### src/rtl/prog_counter.sv
`timescale 1ns / 1ps
`default_nettype none
// ----------------------------------------------------------------------------
// Module   : prog_counter
// Brief    : Fetch-stage PC with start/halt sequencing, BNE resolution and a
//            saturating retired-instruction counter.
// Revision : 1.0
// ----------------------------------------------------------------------------
module prog_counter #(
  parameter int PC_W  = 10,
  parameter int CNT_W = 16
) (
  input  logic             Clk,
  input  logic             Reset_n,
  input  logic             Start,
  input  logic [PC_W-1:0]  StartAddr,
  input  logic             Halt,
  input  logic             BranchEn,
  input  logic             Zero,
  input  logic [PC_W-1:0]  Target,
  input  logic             Stall,
  output logic [PC_W-1:0]  PC,
  output logic             Running,
  output logic             Done,
  output logic [CNT_W-1:0] InstCount
);

  typedef enum logic [1:0] {
    S_IDLE = 2'd0,
    S_RUN  = 2'd1,
    S_DONE = 2'd2
  } state_t;

  state_t           state_q, state_d;
  logic [PC_W-1:0]  pc_q, pc_d;
  logic [CNT_W-1:0] cnt_q, cnt_d, cnt_inc;
  logic             running_q, done_q;

  assign cnt_inc = (cnt_q == {CNT_W{1'b1}}) ? cnt_q : cnt_q + CNT_W'(1);

  always_comb begin
    state_d = state_q;
    pc_d    = pc_q;
    cnt_d   = cnt_q;
    case (state_q)
      S_IDLE, S_DONE: begin
        if (Start) begin
          pc_d    = StartAddr;
          cnt_d   = '0;
          state_d = S_RUN;
        end
      end
      S_RUN: begin
        // A stalled instruction has not executed, so its decode inputs are moot.
        if (!Stall) begin
          cnt_d = cnt_inc;
          if (Halt) begin
            state_d = S_DONE;
          end else if (BranchEn && !Zero) begin
            pc_d = Target;
          end else begin
            pc_d = pc_q + PC_W'(1);
          end
        end
      end
      default: state_d = S_IDLE;
    endcase
  end

  always_ff @(posedge Clk) begin
    if (!Reset_n) begin
      state_q   <= S_IDLE;
      pc_q      <= '0;
      cnt_q     <= '0;
      running_q <= 1'b0;
      done_q    <= 1'b0;
    end else begin
      state_q   <= state_d;
      pc_q      <= pc_d;
      cnt_q     <= cnt_d;
      running_q <= (state_d == S_RUN);
      done_q    <= (state_d == S_DONE);
    end
  end

  assign PC        = pc_q;
  assign Running   = running_q;
  assign Done      = done_q;
  assign InstCount = cnt_q;

endmodule
`default_nettype wire

### config.mk
export PLATFORM = ihp-sg13g2
export DESIGN_NAME = prog_counter
export DESIGN_NICKNAME = d
export VERILOG_FILES = /design/src/rtl/prog_counter.sv
export SDC_FILE = /design/constraint.sdc
export NUM_CORES = 1
export LEC_CHECK = 0
export BUFFER_PORTS_ARGS = -buffer_cell sg13g2_buf_4
export CAP_MARGIN = 20
export CORE_UTILIZATION = 58
export CTS_CLUSTER_DIAMETER = 80
export CTS_CLUSTER_SIZE = 6
export DETAILED_ROUTE_END_ITERATION = 16
export GPL_ROUTABILITY_DRIVEN = 0
export PLACE_DENSITY_LB_ADDON = 0.05
export SKIP_LAST_GASP = 1
export SLEW_MARGIN = 20
export SYNTH_ARGS = -nofsm -noshare
export SYNTH_HDL_FRONTEND = slang
export SYNTH_SLANG_ARGS = --single-unit
export TNS_END_PERCENT = 50
### constraint.sdc
create_clock -name Clk -period 1.8 [get_ports Clk]
set_input_delay 0.18 -clock Clk [delete_from_list [all_inputs] [get_ports Clk]]
set_output_delay 0.18 -clock Clk [all_outputs]
set_load 0.1 [all_outputs]
* Word level (Yosys, flattened, before mapping) *
Index checks and enable logic that the tools add are counted.

cells by class
  $add $sub $neg = 2
  equality and inequality tests = 9
  muxes and demuxes = 13
  reduce and logical (&&, ||, !) cells = 7

operator list
  kind                                                                   count
  16-bit 2-to-1 mux                                                      3
  10-bit 2-to-1 mux                                                      4
  16-bit one-hot mux with 2 select lines                                 1
  10-bit one-hot mux with 2 select lines                                 1
  16-bit by 1-bit adder with 16-bit output, second input constant        1
  16-bit equality test, second input constant                            1
  10-bit by 1-bit adder with 10-bit output, second input constant        1
  2-bit inequality test, second input constant                           4
  4-bit AND reduction                                                    2
  2-bit 2-to-1 mux                                                       3
  2-bit by 1-bit equality test with 1-bit output, second input constant  2
  2-bit equality test, second input constant                             2
  2-bit one-hot mux with 2 select lines                                  1
  2-bit logical NOT                                                      1
  2-bit nonzero test                                                     1
  2-bit OR reduction                                                     1
  1-bit logical AND                                                      1
  1-bit logical NOT                                                      1

word-level totals
  register bits after elaboration = 30
  input port bits = 27
  output and inout port bits = 28
  word-level logic and storage cells = 36

* Longest topological paths before layout *
Gate-level depths: netlist (run 1).

  depth after elaboration = 6
  gate-level depth with buffers = 7
  depth with buffers taken out = 5

* Worst setup path before layout (run 1) *
No wires, ideal clock.

  path type = reg2reg
  start point = register cnt_q[0], in the netlist InstCount[0]
  end point = register cnt_q[2], in the netlist InstCount[2]
  library setup time = 126 ps
  data arrival time = 1404 ps
  required time = 1674 ps
  path slack = 270 ps
  stages on the path, launching flop included = 8
  path buffers = 2
  clock period less this slack = 1530 ps
  cells stage by stage = dfrbpq_1 nand4_1 or3_1 buf_4 o21ai_1 buf_2 o21ai_1 a21oi_1

on the way
  longest elaborated chain between the ends = 4
  elaborated cells on any way between the ends = 7
  those cells by class = 1 x add/sub; 2 x eq/ne; 3 x mux; 1 x reduce/logical

RTL lines
  element                                   RTL line  source
  from (decl)                               36        logic [CNT_W-1:0] cnt_q, cnt_d, cnt_inc;
  from (signal assigned)                    80        cnt_q <= cnt_d;
  16-bit by 1-bit adder with 16-bit output  39        assign cnt_inc = (cnt_q == {CNT_W{1'b1}}) ? cnt_q : cnt_q + CNT_W'(1);
  16-bit 2-to-1 mux                         39
  16-bit 2-to-1 mux                         55        if (!Stall) begin
  16-bit one-hot mux with 2 select lines    45        case (state_q)

Several ways; a longest one is shown, not always the timed one. The select of a mux whose other input is x is not followed.
A chain may end at the register's enable or synchronous reset.

* Final worst setup path (run 1) *
  start point = register cnt_q[1], in the netlist InstCount[1]
  end point = register cnt_q[7], in the netlist InstCount[7]

Same word-level chain as after synthesis.

==> flow_summary_export.csv, run 1 <==
group,metric,value,unit
logic_synthesis,synth_area,3310,um2
cells_and_area,diodes,0,
logic_synthesis,synth_ff_type,"dfrbpq_1",
drt,num_vias,1997,
drt,wl_metal3,3300,um
timing,fin_skew,0.00510,ns
grt,antenna_found_initial,0,
cells_and_area,layout.nets,347,
timing,period_share,88.5,%
job,maxCapViolations,0,
setup_path,crit_arrival,1.65,ns
setup_path,crit_path_end_kind,"register",
clock_tree,cts_hold_buf,0,
timing,period_needed,1.59,ns
clock_tree,clock_sinks,28,
grt,grtUsageTotal,8.79,%
logic_synthesis,ys_seq_elements,28,
outcome,status,"finished, final reports clean",
timing,report.final.slew_viol_count,0,
drt,metal4_length,228,um
logic_synthesis,syn_inst,230,
cells_and_area,syn2layout_area_growth,31.8,%
floorplan,core,5380,um2
timing,fanout_violations,0,
drt,antenna_left,0,
power_and_ir_drop,p_leak,88.0,nW
cells_and_area,finalNonFillerCells,318,
placed_design,dp_hpwl,5950,um
drt,firstDrtPassIters,4,
logic_synthesis,ys_seq_area_share,41.4,%
drt,wl_metal2,4090,um
clock_tree,worstSkewPairLatency,0.19,ns
timing,worstMarginPinSlew,0.423,ns
setup_path,crit_fanout,8,
clock_tree,cts_buffers,5,
timing,setup_violations,0,
logic_synthesis,synth_most_common_cell,"a21oi_1",
timing,relSlewSlack,83.1,%
placed_design,postPlaceCellArea,4290,um2
clock_tree,cts_setup_buffers,0,
floorplan,rows,19,
timing,finalHoldViolCount,0,
grt,grt_max_degree,9,
floorplan,die_w,111,um
drt,post-route-drc-count,0,
logic_synthesis,synthTopCellsByCount,"29 x a21oi_1, 28 x dfrbpq_1, 26 x o21ai_1",
clock_tree,clock_path_buffers,2,
logic_synthesis,synth_compound_area_share,21.8,%
clock_tree,cts.clk_slew.worst_paths,0.05,ns
floorplan,ios,55,
logic_synthesis,synth-xor-area-share,2.63,%
logic_synthesis,synth_comb_area_leader,"simple AND/OR/NAND/NOR gates",
logic_synthesis,synth.distinct_cells,29,
drt,routed_wl,7610,um
grt,grt_pass1_wl,12400,um
setup_path,cp-start-kind,"register",
timing,grt_setup_unrepaired,"no",
logic_synthesis,synthTopCellsByArea,"dfrbpq_1 41%, a21oi_1 7.9%, o21ai_1 7.1%",
timing,fmax,0.628,GHz
logic_synthesis,yosys_warnings,1,
logic_synthesis,synth_top_area_cell,"dfrbpq_1",
floorplan,die_h,111,um
power_and_ir_drop,total_power,1.38,mW
floorplan,die_area,12200,um2
logic_synthesis,postSynthAreaPerCell,14.4,um2
timing,setup-tns-final,0,ns
drt,drtIter0Drc,103,
logic_synthesis,synthSimpleGateAreaFrac,29.5,%
clock_tree,cts_root_buffer,"buf_4",
floorplan,start_util,61.6,%
drt,wl_per_cell,23.9,um
power_and_ir_drop,power_density,316,nW/um2
placed_design,dp.cells,313,
clock_tree,h-tree-depth,2,
cells_and_area,drive_gt1_share,19.2,%
drt,vias_per_cell,6.28,
setup_path,crit_required,1.86,ns
logic_synthesis,synthMuxAreaShare,0.548,%
grt,grt-ovfl-total,0,
placed_design,port_buffers,54,
power_and_ir_drop,peakVddDrop,0.00346,V
clock_tree,tritoncts,"done",
hold_path,hp-class,"in -> reg",
clock_tree,cts-resized-gates,0,
logic_synthesis,synth_top_area_share,41.4,%
cells_and_area,n_fill_cell,240,
grt,grt_pass1_vias,1934,
floorplan,taps,0,
setup_path,critical_path_class,"reg -> reg",
cells_and_area,stdcell_area,4370,um2
==> through the flow <==
| stage | utilization (%) | hold WS, ns | setup slack, ns |
|---|---|---|---|
| 3_3_place_gp | 79.9 | 0.313 | 0.366 |
| 3_5_place_dp | 79.9 | 0.324 | 0.282 |
| 2_1_floorplan | - | 0.302 | 0.270 |
| 5_1_grt | 81.2 | 0.172 | 0.0931 |
| 6_report | 81.2 | 0.179 | 0.208 |
| 4_1_cts | 81.2 | 0.170 | 0.252 |
==> report_power, final <==
group / total, mW / switching [mW] / internal, mW
clock network: 0.227 / 0.124 / 0.103
logic: 0.262 / 0.173 / 0.0887
registers: 0.891 / 0.0237 / 0.867
total: 1.38 / 0.321 / 1.06
==> final timing paths <==
| check | start | endpoint | slack, ns | depth (start not counted) |
|---|---|---|---|---|
| worst max register to register | InstCount[1] | InstCount[7] | 0.21 | 5 |
| worst max-delay path | InstCount[1] | InstCount[7] | 0.21 | 5 |
| worst min register to register | InstCount[8] | InstCount[8] | 0.33 | 2 |
| worst min-delay path | Reset_n | PC[0] | 0.18 | 3 |
==> cells in the final DEF, fill, tap and decap left out, types with 6 or more instances in the layout <==
master and count:
a21o_1 7, a21oi_1 29, a221oi_1 7, and3_1 6
buf_1 12, buf_4 59, dfrbpq_1 28, inv_1 8
nand2_1 16, nand2b_1 6, nand3_1 7, nand4_1 11
nor2_1 19, nor2b_1 6, nor3_1 9, o21ai_1 26
tiehi 28
==> critical path: stages, from the launching register on <==
cell and delay (ns):
dfrbpq_1 0.28, nand4_1 0.23, or3_1 0.27, o21ai_1 0.38, a221oi_1 0.19, nor2_1 0.10
==> metal layers <==
layer   vias to the layer above  track usage, %  share of wire [%]
Metal4                        0               0                3.0
Metal1                     1014               -                  -
Metal3                       62            13.2                 43
Metal2                      921            23.2                 54
Metal5                        -               0                  0
==> final cells by class <==
class | count | area [um2] | area share [%]
repair buffers | 66 | 871 | 19.9
multi-input cells | 183 | 1810 | 41.3
tie cells | 28 | 203 | 4.65
inverters | 8 | 43.5 | 0.997
clock buffers | 5 | 72.6 | 1.66
flip-flops and latches | 28 | 1370 | 31.4
==> sequential cells by signal (all words and copies together) (netlist names) <==
name and flops:
PC 10, InstCount 16, state_q 1, Running 1
==> kinds of logic after synthesis <==
family,Yosys count
XOR/XNOR,6
buffers and inverters,18
other,1
flip-flops,28
AO/OA/AOI/OAI,72
multiplexers,1
AND/OR/NAND/NOR,104
(Power assumes the default switching activity.)
==> inputs of run 2 (changes only) <==
--- a/config.mk
+++ b/config.mk
@@ -7,6 +7,7 @@
 export LEC_CHECK = 0
 export BUFFER_PORTS_ARGS = -buffer_cell sg13g2_buf_4
 export CAP_MARGIN = 20
+export CORE_ASPECT_RATIO = 0.9
 export CORE_UTILIZATION = 58
 export CTS_CLUSTER_DIAMETER = 80
 export CTS_CLUSTER_SIZE = 6
@@ -14,7 +15,7 @@
 export GPL_ROUTABILITY_DRIVEN = 0
 export PLACE_DENSITY_LB_ADDON = 0.05
 export SKIP_LAST_GASP = 1
-export SLEW_MARGIN = 20
+export SLEW_MARGIN = 10
 export SYNTH_ARGS = -nofsm -noshare
 export SYNTH_HDL_FRONTEND = slang
 export SYNTH_SLANG_ARGS = --single-unit
==> run 2 against run 1 <==
Clock skew shrank 0.0021 ns. Sequential power is essentially flat. Worst setup slack gained 0.12 ns. Via count shrank 3.6%. Routed wire length shrank 5.4%. Worst hold slack lost 0.015 ns. Sequential share of layout area shrank 0.052 points. Die area is essentially flat. Non-clock buffer count grew 1. Critical path type unchanged. Highest routed layer unchanged.
==> flow_summary_export.csv, run 2 (same netlist as run 1, synthesis figures left out) <==
group,metric,value,unit
setup_path,crit_required,1.87,ns
cells_and_area,final_common_cell,"buf_4",
drt,firstDrtPassIters,4,
outcome,status,"finished, final reports clean",
hold_path,whs_path_depth,3,
hold_path,whs_endpoint,"InstCount[0]",
clock_tree,clock_sinks,28,
setup_path,crit_fanout,8,
power_and_ir_drop,pwr-share-seq,64.6,%
cells_and_area,multiInputGateArea,1810,um2
placed_design,port_buffers,54,
clock_tree,cts_root_buffer,"buf_4",
timing,fmax,0.678,GHz
power_and_ir_drop,peakVddDrop,0.00189,V
drt,wl_metal2,3610,um
clock_tree,clock_path_buffers,2,
timing,fanout_violations,0,
power_and_ir_drop,p_int,1.06,mW
floorplan,ios,55,
setup_path,max_stage_delay,0.35,ns
drt,top_layer,"Metal4",
timing,relSlewSlack,84.7,%
cells_and_area,largest_reg_flops,16,
grt,antenna_found_initial,0,
drt,drtIter0Drc,122,
timing,setup_violations,0,
cells_and_area,regArea,1370,um2
timing,period_share,82.0,%
setup_path,crit_path_end_kind,"register",
setup_path,cp_num_buf_inv,0,
floorplan,start_util,61.5,%
timing,worstMarginPinSlew,0.384,ns
cells_and_area,final_cell_mix,"59 x buf_4, 29 x a21oi_1, 28 x dfrbpq_1, 28 x tiehi, 26 x o21ai_1",
cells_and_area,layout.nets,348,
clock_tree,tritoncts,"done",
clock_tree,cts-resized-gates,0,
placed_design,dp_hpwl,5830,um
setup_path,cp-start-kind,"register",
timing,report.final.slew_viol_count,0,
cells_and_area,diodes,0,
drt,vias_per_cell,6.03,
power_and_ir_drop,total_power,1.38,mW
timing,fin_skew,0.00296,ns
timing,grt_setup_unrepaired,"no",
cells_and_area,syn2layout_area_growth,32.0,%
cells_and_area,drive_gt1_share,19.1,%
clock_tree,worstSkewPairLatency,0.19,ns
power_and_ir_drop,combPwrFrac,18.8,%
grt,grt-ovfl-total,0,
floorplan,die_w,115,um
floorplan,taps,0,
clock_tree,cts_setup_buffers,0,
clock_tree,cts.clk_slew.worst_paths,0.05,ns
setup_path,r2r_start,"InstCount[1]",
drt,metal4_length,255,um
clock_tree,cts_buffers,5,
grt,grt_pass1_vias,1956,
setup_path,r2r_end,"InstCount[6]",
drt,num_vias,1925,
floorplan,die_h,107,um
grt,grtUsageTotal,8.44,%
power_and_ir_drop,switching_share,23.2,%
drt,post-route-drc-count,0,
setup_path,rrSetupSlack,0.32,ns
timing,finalHoldViolCount,0,
setup_path,cp_slowest_cell,"o21ai_1",
setup_path,worstPathCellList,"nand4_1, or3_1, o21ai_1, a221oi_1, nor2_1",
drt,wl_metal3,3340,um
clock_tree,cts_hold_buf,0,
power_and_ir_drop,p_sw,320,uW
job,maxCapViolations,0,
setup_path,critical_path_class,"reg -> reg",
floorplan,rows,18,
floorplan,core,5390,um2
power_and_ir_drop,power_density,315,nW/um2
drt,wl_per_cell,22.6,um
setup_path,worstRegToRegCells,5,
drt,antenna_left,0,
timing,setup-tns-final,0,ns
grt,grt_pass1_wl,11700,um
clock_tree,h-tree-depth,2,
power_and_ir_drop,p_clk_share,16.6,%
timing,period_needed,1.48,ns
cells_and_area,n_fill_cell,240,
setup_path,crit_arrival,1.55,ns
floorplan,die_area,12200,um2
power_and_ir_drop,p_leak,91.7,nW
setup_path,crit_family,"simple AND/OR/NAND/NOR gates",
drt,routed_wl,7210,um
hold_path,hp-class,"in -> reg",
hold_path,min_from,"Reset_n",
grt,grt_max_degree,9,
## run 2: cell types whose count changed in the layout (fill, tap and decap cells not counted), sizes merged
cell	before	now
buf	71	72
## run 2: how the worst max path moves through the flow
stage                 startpoint           end  slack (ns)  depth (start not counted)
finish              InstCount[1]  InstCount[6]        0.32                          5
global route        InstCount[1]  InstCount[7]        0.19                          5
CTS                 InstCount[1]  InstCount[6]        0.34                          5
detailed placement  InstCount[1]  InstCount[6]        0.36                          5
global placement    InstCount[1]  InstCount[4]        0.37                          5
floorplan           InstCount[0]  InstCount[2]        0.27                          7
## run 2: layer usage
layer   up-vias  GRT usage [%]
Metal1     1012              -
Metal2      844           20.4
Metal3       69           14.1
Metal4        0              0
Metal5        -              0
## run 2: stage by stage
step | std cells | utilization (%) | cell area (um2) | hold slack, ns | setup slack (ns)
after floorplan | 257 | - | 3510 | 0.302 | 0.270
after global placement | 314 | 79.8 | 4300 | 0.316 | 0.366
after detailed placement | 314 | 79.8 | 4300 | 0.324 | 0.359
after CTS | 319 | 81.2 | 4370 | 0.158 | 0.335
after global routing | 319 | 81.2 | 4370 | 0.160 | 0.189
final | 319 | 81.2 | 4370 | 0.164 | 0.324
## run 2: worst register-to-register path, delay by kind of cell (launching register included)
family	cells	stage delay, ns
AO/OA/AOI/OAI	2	0.53
AND/OR/NAND/NOR	3	0.57
flip-flops	1	0.26
## run 2: layout make-up
cell class	instances	area share, %
multi-input cells	183	41.3
flip-flops and latches	28	31.4
repair buffers	67	20.1
tie cells	28	4.65
clock buffers	5	1.66
inverters	8	0.995
## run 2: power groups by stage
stage / Clock [mW] / Combinational (mW) / Sequential [mW]
4_1_cts: 0.234 / 0.259 / 0.890
3_3_place_gp: 0 / 0.255 / 0.901
5_1_grt: 0.252 / 0.279 / 0.893
2_1_floorplan: 0 / 0.0918 / 0.976
3_5_place_dp: 0 / 0.258 / 0.903
6_report: 0.228 / 0.259 / 0.891
==> inputs of run 3 (changes only) <==
--- a/config.mk
+++ b/config.mk
@@ -8,7 +8,7 @@
 export BUFFER_PORTS_ARGS = -buffer_cell sg13g2_buf_4
 export CAP_MARGIN = 20
 export CORE_ASPECT_RATIO = 0.9
-export CORE_UTILIZATION = 58
+export CORE_UTILIZATION = 53
 export CTS_CLUSTER_DIAMETER = 80
 export CTS_CLUSTER_SIZE = 6
 export DETAILED_ROUTE_END_ITERATION = 16
==> constraint.sdc (replaced) <==
create_clock -name Clk -period 1.4 [get_ports Clk]
set_input_delay 0.14 -clock Clk [delete_from_list [all_inputs] [get_ports Clk]]
set_output_delay 0.14 -clock Clk [all_outputs]
set_load 0.1 [all_outputs]
==> run 3 against run 2 <==
Worst setup slack worse by 0.26 ns. Non-clock buffer count up 5. Via count is 1.5% higher. Critical path type unchanged. Largest power group unchanged.
==> flow_summary_export.csv, run 3 (same netlist as run 1, synthesis figures left out) <==
group,metric,value,unit
outcome,status,"finished, final reports clean",
setup_path,critical_path_class,"reg -> reg",
setup_path,crit_family,"simple AND/OR/NAND/NOR gates",
setup_path,worstRegToRegCells,6,
cells_and_area,layout.nets,353,
cells_and_area,finalNonFillerCells,327,
timing,setup_violations,0,
setup_path,r2r_end,"InstCount[6]",
timing,grt_setup_unrepaired,"yes",
setup_path,cp_num_buf_inv,1,
clock_tree,clock_sinks,28,
drt,drtIter0Drc,95,
setup_path,cp_slowest_cell,"or3_1",
floorplan,ios,55,
setup_path,worstPathCellList,"nand4_1, or3_1, o21ai_1, buf_1, a221oi_1, nor2_1",
grt,use_metal3,12.9,%
grt,grtUsageTotal,8.04,%
timing,fmax,0.750,GHz
grt,metal2_usage,20.0,%
grt,grt-ovfl-total,0,
drt,vias_per_cell,5.97,
clock_tree,h-tree-depth,2,
clock_tree,worstSkewPairLatency,0.20,ns
cells_and_area,syn2layout_area_growth,34.9,%
cells_and_area,diodes,0,
drt,post-route-drc-count,0,
setup_path,cp-start-kind,"register",
power_and_ir_drop,p_leak,123,nW
clock_tree,cts.clk_slew.worst_paths,0.05,ns
clock_tree,cts_buffers,5,
setup_path,rrSetupSlack,0.07,ns
hold_path,min_from,"Reset_n",
placed_design,dp.cells,319,
setup_path,r2r_start,"InstCount[1]",
power_and_ir_drop,peakVddDrop,0.00322,V
hold_path,hp-class,"in -> reg",
cells_and_area,drive_gt1_share,23.2,%
drt,num_vias,1953,
timing,period_needed,1.33,ns
setup_path,crit_path_end_kind,"register",
placed_design,port_buffers,54,
floorplan,taps,0,
setup_path,crit_fanout,8,
cells_and_area,n_fill_cell,276,
cells_and_area,final_cell_mix,"59 x buf_4, 29 x a21oi_1, 28 x tiehi",
clock_tree,tritoncts,"done",
hold_path,whs_path_depth,3,
floorplan,start_util,55.6,%
drt,firstDrtPassIters,4,
setup_path,max_stage_delay,0.27,ns
cells_and_area,largest_reg_flops,16,
setup_path,crit_arrival,1.41,ns
floorplan,die_area,13000,um2
floorplan,die_h,110,um
floorplan,rows,19,
placed_design,dp_hpwl,6010,um
power_and_ir_drop,total_power,1.81,mW
drt,routed_wl,7510,um
grt,antenna_found_initial,0,
timing,worstMarginPinSlew,0.365,ns
timing,report.final.slew_viol_count,0,
power_and_ir_drop,power_density,406,nW/um2
grt,grt-busiest-layer,"Metal2",
timing,finalHoldViolCount,0,
grt,grt_use_metal4,0.0723,%
floorplan,core,5960,um2
timing,relSlewSlack,85.5,%
grt,grt_pass1_vias,1955,
setup_path,crit_required,1.48,ns
timing,fanout_violations,0,
cells_and_area,final_common_cell,"buf_4",
drt,antenna_left,0,
clock_tree,cts_hold_buf,0,
job,maxCapViolations,0,
timing,fin_skew,0.00527,ns
cells_and_area,post-route-util,74.9,%
clock_tree,cts_root_buffer,"buf_4",
drt,wl_per_cell,23.0,um
hold_path,whs_endpoint,"PC[9]",
clock_tree,clock_path_buffers,2,
timing,period_share,95.2,%
grt,grt_max_degree,9,
grt,grt_pass1_wl,12000,um
floorplan,die_w,118,um
-- run 3: cell count changes in the layout (fill, tap and decap cells not counted) --
cell	before	now
dfrbpq_1	28	16
dfrbpq_2	0	12
buf_1	13	20
buf_2	0	1
nand2b_1	6	5
nand2b_2	0	1
nor3_1	9	8
nor3_2	0	1
-- run 3: power breakdown --
| group | total [mW] | switching [mW] | internal, mW |
|---|---|---|---|
| Combinational | 0.344 | 0.226 | 0.118 |
| Sequential | 1.14 | 0.0276 | 1.12 |
| Clock | 0.326 | 0.170 | 0.156 |
-- run 3: tightest hold or removal path, stage by stage --
cell and delay, ns:
buf_4 0.07, o21ai_1 0.05, a21oi_1 0.03
-- run 3: timing repair --
item                                    CTS  global route
setup buffers                             0             0
resized for setup                         0             2
endpoints found under the setup margin    0            10
-- run 3: worst max path at each step --
stage / start / to / depth (start not counted)
2_1_floorplan: Running / PC[0] / 6
3_3_place_gp: Running / PC[0] / 6
3_5_place_dp: Running / PC[0] / 6
4_1_cts: Running / PC[0] / 6
5_1_grt: InstCount[1] / InstCount[8] / 6
6_report: InstCount[1] / InstCount[6] / 6
-- run 3: layer usage --
| metal | share of wire [%] | vias to the layer above | wire, um |
|---|---|---|---|
| Metal4 | 3.7 | 0 | 274 |
| Metal5 | 0 | - | 0 |
| Metal2 | 50 | 866 | 3770 |
| Metal3 | 46 | 61 | 3460 |
| Metal1 | - | 1026 | - |
-- run 3: per-stage QoR --
| step | hold slack [ns] | area, um2 | TNS, ns | worst slack (ns) |
|---|---|---|---|---|
| floorplan | 0.262 | 3530 | 0 | 0.0189 |
| global placement | 0.301 | 4360 | 0 | 0.0940 |
| detailed placement | 0.309 | 4360 | 0 | 0.0890 |
| CTS | 0.117 | 4460 | 0 | 0.0751 |
| global route | 0.122 | 4470 | -0.0592 | -0.0214 |
| finish | 0.126 | 4470 | 0 | 0.0675 |
-- run 3: layout make-up --
class	count	area (um2)	share of cell area, %
Inverter	8	43.5	0.974
Clock buffer	8	94.3	2.11
Tie cell	28	203	4.55
Timing Repair Buffer	72	916	20.5
Sequential cell	28	1390	31.2
Multi-Input combinational cell	183	1820	40.7
